==> src/rtl/req_gnt_pkg.sv <==
// Shared types and default configuration for the req/gnt initiator.
// The optional timeout-and-retry policy is enabled by defining REQ_GNT_TIMEOUT_EN.
package req_gnt_pkg;

    typedef enum logic [1:0] {
        S_IDLE,
        S_REQ,
        S_GAP
    } req_gnt_state_t;

    // What the GAP phase leads into once it has run its course.
    typedef enum logic {
        TAG_FINISH,
        TAG_REREQ
    } req_gnt_tag_t;

    localparam int DEF_MAX_WAIT  = 4;
    localparam int DEF_GAP       = 1;
    localparam int DEF_MAX_RETRY = 2;

endpackage

==> src/rtl/req_gnt_wait_timer.sv <==
// Loadable saturating down-counter; expired is high while the count sits at zero.
// Loading N makes expired rise on the (N+1)-th following edge.
module req_gnt_wait_timer #(
    parameter int W = 2
) (
    input  logic         clk,
    input  logic         reset,
    input  logic         load,
    input  logic [W-1:0] load_val,
    output logic         expired
);

    logic [W-1:0] count_reg;

    always_ff @(posedge clk) begin
        if (reset) begin
            count_reg <= '0;
        end else if (load) begin
            count_reg <= load_val;
        end else if (count_reg != '0) begin
            count_reg <= count_reg - 1'b1;
        end
    end

    assign expired = (count_reg == '0);

endmodule

==> src/rtl/req_gnt_initiator.sv <==
// Requesting side of the single-bit req/gnt handshake with an enforced idle gap.
// Define REQ_GNT_TIMEOUT_EN to bound each request by MAX_WAIT cycles with MAX_RETRY re-requests.
module req_gnt_initiator
    import req_gnt_pkg::*;
#(
    parameter int MAX_WAIT  = DEF_MAX_WAIT,
    parameter int GAP       = DEF_GAP,
    parameter int MAX_RETRY = DEF_MAX_RETRY,
    parameter int CNT_W     = 16
) (
    input  logic             clk,
    input  logic             reset,
    input  logic             cmd_valid,
    output logic             cmd_ready,
    output logic             req,
    input  logic             gnt,
    output logic             done,
    output logic             timeout,
    output logic             busy,
    output logic [CNT_W-1:0] xfer_cnt
);

    localparam int GAP_W = $clog2(GAP + 1);

    req_gnt_state_t   state_reg;
    req_gnt_tag_t     tag_reg;
    logic             req_reg;
    logic             done_reg;
    logic [CNT_W-1:0] xfer_cnt_reg;

    logic in_idle, in_req, in_gap;
    logic gap_load, gap_expired, wait_expiry;

    assign in_idle = (state_reg == S_IDLE);
    assign in_req  = (state_reg == S_REQ);
    assign in_gap  = (state_reg == S_GAP);

`ifdef REQ_GNT_TIMEOUT_EN
    localparam int WAIT_W  = $clog2(MAX_WAIT + 1);
    localparam int RETRY_W = (MAX_RETRY > 0) ? $clog2(MAX_RETRY + 1) : 1;

    logic [RETRY_W-1:0] retry_reg;
    logic               timeout_reg;
    logic               wait_load, wait_expired;

    // Reload on every entry into REQ, both fresh commands and re-requests.
    assign wait_load = (in_idle & cmd_valid) | (in_gap & gap_expired & (tag_reg == TAG_REREQ));

    req_gnt_wait_timer #(.W(WAIT_W)) u_wait_timer (
        .clk      (clk),
        .reset    (reset),
        .load     (wait_load),
        .load_val (WAIT_W'(MAX_WAIT - 1)),
        .expired  (wait_expired)
    );

    assign wait_expiry = in_req & wait_expired;
    assign timeout     = timeout_reg;
`else
    localparam int UNUSED_CFG = MAX_WAIT + MAX_RETRY;

    assign wait_expiry = 1'b0;
    assign timeout     = 1'b0;
`endif

    // Grant and expiry both end the REQ phase, so either one starts the gap.
    assign gap_load = in_req & (gnt | wait_expiry);

    req_gnt_wait_timer #(.W(GAP_W)) u_gap_timer (
        .clk      (clk),
        .reset    (reset),
        .load     (gap_load),
        .load_val (GAP_W'(GAP - 1)),
        .expired  (gap_expired)
    );

    always_ff @(posedge clk) begin
        if (reset) begin
            state_reg    <= S_IDLE;
            tag_reg      <= TAG_FINISH;
            req_reg      <= 1'b0;
            done_reg     <= 1'b0;
            xfer_cnt_reg <= '0;
`ifdef REQ_GNT_TIMEOUT_EN
            retry_reg    <= '0;
            timeout_reg  <= 1'b0;
`endif
        end else begin
            done_reg <= 1'b0;
`ifdef REQ_GNT_TIMEOUT_EN
            timeout_reg <= 1'b0;
`endif
            case (state_reg)
                S_IDLE: begin
                    if (cmd_valid) begin
                        state_reg <= S_REQ;
                        req_reg   <= 1'b1;
`ifdef REQ_GNT_TIMEOUT_EN
                        retry_reg <= '0;
`endif
                    end
                end
                S_REQ: begin
                    // Grant is checked first so it wins a same-cycle expiry.
                    if (gnt) begin
                        done_reg     <= 1'b1;
                        xfer_cnt_reg <= xfer_cnt_reg + 1'b1;
                        req_reg      <= 1'b0;
                        tag_reg      <= TAG_FINISH;
                        state_reg    <= S_GAP;
                    end else if (wait_expiry) begin
                        req_reg   <= 1'b0;
                        state_reg <= S_GAP;
`ifdef REQ_GNT_TIMEOUT_EN
                        if (retry_reg < RETRY_W'(MAX_RETRY)) begin
                            retry_reg <= retry_reg + 1'b1;
                            tag_reg   <= TAG_REREQ;
                        end else begin
                            timeout_reg <= 1'b1;
                            tag_reg     <= TAG_FINISH;
                        end
`else
                        tag_reg <= TAG_FINISH;
`endif
                    end
                end
                S_GAP: begin
                    if (gap_expired) begin
                        if (tag_reg == TAG_REREQ) begin
                            state_reg <= S_REQ;
                            req_reg   <= 1'b1;
                        end else begin
                            state_reg <= S_IDLE;
                        end
                    end
                end
                default: begin
                    state_reg <= S_IDLE;
                    req_reg   <= 1'b0;
                end
            endcase
        end
    end

    assign req       = req_reg;
    assign done      = done_reg;
    assign xfer_cnt  = xfer_cnt_reg;
    assign cmd_ready = in_idle;
    assign busy      = ~in_idle;

endmodule
==> config.mk <==
export PLATFORM = asap7
export DESIGN_NAME = req_gnt_initiator
export DESIGN_NICKNAME = d
export VERILOG_FILES = /design/src/rtl/req_gnt_pkg.sv /design/src/rtl/req_gnt_wait_timer.sv /design/src/rtl/req_gnt_initiator.sv
export SDC_FILE = /design/constraint.sdc
export NUM_CORES = 1
export LEC_CHECK = 0
export BUFFER_PORTS_ARGS = -buffer_cell BUFx2_ASAP7_75t_R
export CAP_MARGIN = 10
export CORE_MARGIN = 3
export CORE_UTILIZATION = 30
export CORNER = TC
export CTS_BUF_LIST = BUFx16f_ASAP7_75t_R
export DETAILED_ROUTE_END_ITERATION = 10
export GPL_TIMING_DRIVEN = 0
export MAX_ROUTING_LAYER = M5
export PLACE_DENSITY = 0.46
export SYNTH_ARGS = -nofsm -noshare
export SYNTH_HDL_FRONTEND = slang
export SYNTH_SLANG_ARGS = --single-unit
==> constraint.sdc <==
# times in ps, capacitances in fF
create_clock -name clk -period 330 [get_ports clk]
set_input_delay 99 -clock clk [delete_from_list [all_inputs] [get_ports clk]]
set_output_delay 99 -clock clk [all_outputs]
set_load 5 [all_outputs]
==> impl_metrics.csv, run 1 <==
group,metric,value,unit
global_route,grt_pass1_vias,1285,
layout,fill_cells,281,
setup_path,ff2ff_path_depth,4,
layout,mostFrequentLayoutCells,"INVx1, BUFx2, DFFHQNx1",
sta,fin_crit_sh,88.4,%
setup_path,arrival,193,ps
sta,holdWs,61.3,ps
power_and_ir_drop,power_frac_comb,8.2,%
route,drc,0,
synth,ys_async_sr_fraction,0,%
synth,avgSynthCellArea,0.124,µm²
clock_network,clockRootBuffer,"BUFx16f",
run_status,outcome,"completed",
synth,synth_area,16.8,µm²
layout,drive_above_1_share,36.4,%
floorplanning,die_h,13.5,µm
power_and_ir_drop,swShare,21.5,%
floorplanning,core,51.9,µm²
placed_design,dpl.hpwl,326,µm
layout,fin_cells,214,
floorplanning,design.die.area,182,µm²
placed_design,dp.cells,210,
global_route,grtUsageTotal,3.66,%
layout,area_growth,24.9,%
route,routedWlPerCell,1.95,µm
floorplanning,io_pins,25,
synth,yosys_warnings,1,
placed_design,io_buffers,22,
power_and_ir_drop,p_leak,18.5,nW
sta,hold_viol,0,
route,wl,417,µm
route,vias,1322,
setup_path,start_kind,"flip-flop",
run,maxCapViolCount,0,
synth,ys_seq_area_share,36.5,%
floorplanning,initial_core_util,32.3,%
sta,period_minus_slack,292,ps
sta,report.final.setup_viol,0,
setup_path,timing.rr.start,"xfer_cnt[1]$_SDFFE_PP0P_",
layout,final_core_util,40.3,%
setup_path,setup.worst_path.start,"xfer_cnt[3]$_SDFFE_PP0P_",
setup_path,worstPathMaxFanout,10,
sta,worst_pin_slew,64.9,ps
global_route,overflow,0,
synth,ys_ff_latch,21,
setup_path,critPathKind,"reg2out",
sta,fmax,3.43,GHz
sta,rsz0062_at_grt,"no",
route,ant_nets,0,
synth,syn_inst,135,
setup_path,end_kind,"output port",
worst_hold_path,hold_path_depth,1,
power_and_ir_drop,p_total,188,µW
power_and_ir_drop,seqPwrFrac,42.4,%
global_route,grt_pass1_wl,652,µm
floorplanning,rows,26,
layout,antennaDiodeCount,0,
synth,synth_cell_types,29,
worst_hold_path,hp-class,"reg2reg",
sta,slew-limit-headroom,79.7,%
setup_path,cp.required,231,ps
route,first_pass_iters,2,
global_route,grt_max_degree,12,
route,dr.first_iter.drc_count,33,
power_and_ir_drop,peakVddDrop,3260,µV
clock_network,clk_latency,37,ps
power_and_ir_drop,p_int,148,µW
power_and_ir_drop,p_clk_share,49.4,%
power_and_ir_drop,powerDensity,9000,nW/µm²
clock_network,cts_tree,"built",
sta,skew,1.88,ps
worst_hold_path,worstHoldStart,"xfer_cnt[6]$_SDFFE_PP0P_",
layout,nNetsFinal,167,
clock_network,postCtsSetupBuffers,0,
clock_network,path_clk_slew,11,ps
clock_network,numCtsBuffers,3,
route,vias_per_cell,6.18,
synth,yosys_most_used_dff,"DFFHQNx1",
clock_network,clock_sinks,21,
sta,fin_tns_setup,0,ps
sta,slew_violations,0,
clock_network,ctsHoldBuffers,0,
clock_network,h-tree-depth,1,
clock_network,clockBufferDepth,2,
power_and_ir_drop,switching_power,40.5,µW
clock_network,cts_resized,0,
layout,largest_reg_flops,16,
placed_design,place_congestion,0.547,
floorplanning,dieWidth,13.5,µm
==> worst max-delay path: stages (launching register included) <==
cell      delay (ps)
DFFHQNx1          47
BUFx3             30
INVx1             38
BUFx2             40
==> cell usage after synthesis, types with 3 or more instances <==
cell	instances	area, µm²
AND2x2	7	0.612
AND3x1	5	0.437
AND3x2	3	0.306
AND5x1	7	0.816
AO21x1	4	0.350
AO21x2	4	0.408
AO31x2	3	0.700
BUFx2	3	0.219
DFFHQNx1	21	6.12
INVx1	24	1.05
NOR2x1	11	0.962
OR2x2	4	0.350
OR3x1	8	0.700
OR4x1	8	0.816
OR5x1	3	0.350
==> final cells by class <==
| type | instances | area [µm²] | area share (%) |
|---|---|---|---|
| buffer | 4 | 0.306 | 1.46 |
| clock buffer | 3 | 0.962 | 4.60 |
| clock inverter | 1 | 0.0437 | 0.209 |
| inverter | 24 | 1.05 | 5.01 |
| multi-input combinational | 85 | 9.24 | 44.2 |
| sequential | 21 | 6.12 | 29.2 |
| tap | 52 | 1.52 | 7.24 |
| tie | 2 | 0.0875 | 0.418 |
| timing repair buffer | 22 | 1.60 | 7.66 |
==> power groups by stage <==
stage / Combinational (mW) / Clock (mW) / Sequential (mW)
2_1_floorplan: 0.0119 / 0 / 0.0814
3_3_place_gp: 0.0156 / 0 / 0.0816
3_5_place_dp: 0.0156 / 0 / 0.0816
4_1_cts: 0.0157 / 0.0938 / 0.0799
5_1_grt: 0.0164 / 0.0972 / 0.0799
6_report: 0.0154 / 0.0931 / 0.0799
==> cell families (layout without fill, tap and decap cells) <==
kind of cell,count (synthesis),in the layout,share of synthesized area (%)
flops,21,21,36.5
other cells,1,2,0.261
buf+inv,28,54,8.09
simple gates,63,63,37.7
compound gates,20,20,15.6
xor+xnor,2,2,1.91
==> per-layer routing <==
metal / routed length (µm) / track usage [%]
M7: 0 / -
M6: 0 / -
M4: 45 / 2.03
M5: 9 / 0.510
M2: 156 / 5.40
M3: 205 / 5.74
==> path summary, 6_finish.rpt <==
kind                                                  to  slack [ps]
worst max-delay path                         xfer_cnt[3]          38
worst min register to register  xfer_cnt[6]$_SDFFE_PP0P_          61
worst max register to register  xfer_cnt[6]$_SDFFE_PP0P_          86
worst min-delay path            xfer_cnt[6]$_SDFFE_PP0P_          61
==> metrics by stage <==
stage	worst slack (ps)	area, µm²
finish	38.1	20.9
global route	33.8	20.9
CTS	37.3	20.9
detailed placement	42.4	19.9
global placement	42.7	19.9
floorplan	68.2	16.8
(Power assumes the default switching activity.)
==> run 2, diff against run 1 <==
- ABC_CLOCK_PERIOD_IN_PS: unset -> 330
- BUFFER_PORTS_ARGS: -buffer_cell BUFx2_ASAP7_75t_R -> unset
- DONT_BUFFER_PORTS: unset -> 1
- PLACE_DENSITY: 0.46 -> 0.42
==> run 2 against run 1 <==
  * Utilization decreased by 3.1 points
  * Flip-flop and latch count unchanged
  * Critical endpoint is now cmd_ready
  * Design area decreased by 7.6%
  * Routed wire length decreased by 2.9%
  * Critical path type unchanged
  * Critical path depth decreased by 1
==> impl_metrics.csv, run 2 (synthesis results as in run 1) <==
group,metric,value,unit
layout,largest_reg_flops,16,
sta,skew,2.36,ps
layout,nNetsFinal,145,
route,first_pass_iters,3,
layout,drive_above_1_share,27.1,%
clock_network,clockRootBuffer,"BUFx16f",
setup_path,end_kind,"output port",
layout,layout_commonest_cell,"INVx1",
clock_network,clockBufferDepth,2,
floorplanning,rows,26,
setup_path,start_kind,"flip-flop",
worst_hold_path,hp-class,"reg2reg",
route,routedWlPerCell,2.11,µm
floorplanning,die_h,13.5,µm
clock_network,ctsHoldBuffers,0,
setup_path,cp.required,231,ps
floorplanning,design.die.area,182,µm²
clock_network,cts_tree,"built",
floorplanning,io_pins,25,
sta,slew-limit-headroom,65.0,%
route,ant_nets,0,
sta,hold_viol,0,
power_and_ir_drop,p_total,187,µW
power_and_ir_drop,powerDensity,9680,nW/µm²
sta,fmax,3.36,GHz
clock_network,clock_sinks,21,
run,maxCapViolCount,0,
sta,fin_tns_setup,0,ps
route,vias_per_cell,6.37,
route,vias,1223,
setup_path,arrival,199,ps
power_and_ir_drop,p_leak,15.9,nW
layout,area_growth,15.4,%
placed_design,dpl-instance-area,18.3,µm²
sta,slew_violations,0,
setup_path,critPathKind,"reg2out",
layout,antennaDiodeCount,0,
sta,worst_pin_slew,112,ps
route,dr.first_iter.drc_count,84,
sta,fin_crit_sh,90.3,%
layout,fin_cells,192,
layout,final_area,19.3,µm²
placed_design,dpl.hpwl,322,µm
floorplanning,dieWidth,13.5,µm
clock_network,postCtsSetupBuffers,0,
placed_design,dp.cells,188,
route,wl,405,µm
global_route,overflow,0,
placed_design,place_congestion,0.548,
global_route,grt_pass1_vias,1160,
sta,report.final.setup_viol,0,
floorplanning,initial_core_util,32.3,%
clock_network,numCtsBuffers,3,
global_route,grt.busiest_layer,"M3",
layout,final_core_util,37.3,%
clock_network,path_clk_slew,12,ps
route,drc,0,
global_route,grt_max_degree,13,
setup_path,worstPathMaxFanout,7,
global_route,use_m4,1.88,%
global_route,grt_pass1_wl,621,µm
clock_network,h-tree-depth,1,
floorplanning,core,51.9,µm²
sta,rsz0062_at_grt,"no",
global_route,grtUsageTotal,3.53,%
run_status,outcome,"completed",
sta,period_minus_slack,298,ps
clock_network,clk_latency,38,ps
layout,mostFrequentLayoutCells,"INVx1, DFFHQNx1, NOR2x1",
global_route,m3_usage,5.34,%
placed_design,io_buffers,0,
clock_network,cts_resized,0,
global_route,grt_use_m2,5.19,%
power_and_ir_drop,peakVddDrop,3320,µV
[run 2: changes by cell type in the layout (fill, tap and decap cells not counted), sizes merged]
cell	before	now
BUF	29	7
[run 2: where the power goes]
group / total [mW] / leakage (nW) / internal, mW / switching [mW]
sequential: 0.0797 / 4.63 / 0.0781 / 0.00164
combinational: 0.0129 / 9.68 / 0.00443 / 0.00846
clock: 0.0947 / 1.59 / 0.0638 / 0.0309
total: 0.187 / 15.9 / 0.146 / 0.0410
[run 2: area by class of cell]
cell class	count	area (µm²)
fill	257	32.6
clock buffer	3	0.962
clock inverter	1	0.0583
tap	52	1.52
multi-input combinational	85	9.24
tie	2	0.0875
sequential	21	6.12
inverter	24	1.05
buffer	4	0.306
[run 2: worst max-delay path, stage by stage, from the launching register on]
cell and delay (ps):
DFFHQNx1 71, NAND2x1 48, INVx1 41
[run 2: worst paths after layout]
check | endpoint | slack [ps] | cells after the start | startpoint
worst min-delay path | state_reg[1]$_SDFFE_PP0P_ | 61 | 2 | u_gap_timer.count_reg$_SDFF_PP0_
worst max register to register | xfer_cnt[8]$_SDFFE_PP0P_ | 79 | 4 | xfer_cnt[2]$_SDFFE_PP0P_
worst min register to register | state_reg[1]$_SDFFE_PP0P_ | 61 | 2 | u_gap_timer.count_reg$_SDFF_PP0_
worst max-delay path | cmd_ready | 32 | 2 | state_reg[1]$_SDFFE_PP0P_
[run 2: layer usage]
layer | part of all wire (%) | routed length [µm]
M7 | 0 | 0
M6 | 0 | 0
M5 | 4.9 | 20
M4 | 12 | 47
M3 | 46 | 188
M2 | 37 | 148
[run 2: per-stage QoR]
stage | hold WS [ps] | setup slack, ps
finish | 60.8 | 32.0
global route | 64.4 | 24.7
CTS | 60.6 | 27.9
detailed placement | 59.9 | 48.3
global placement | 60.1 | 44.5
floorplan | 56.8 | 68.2
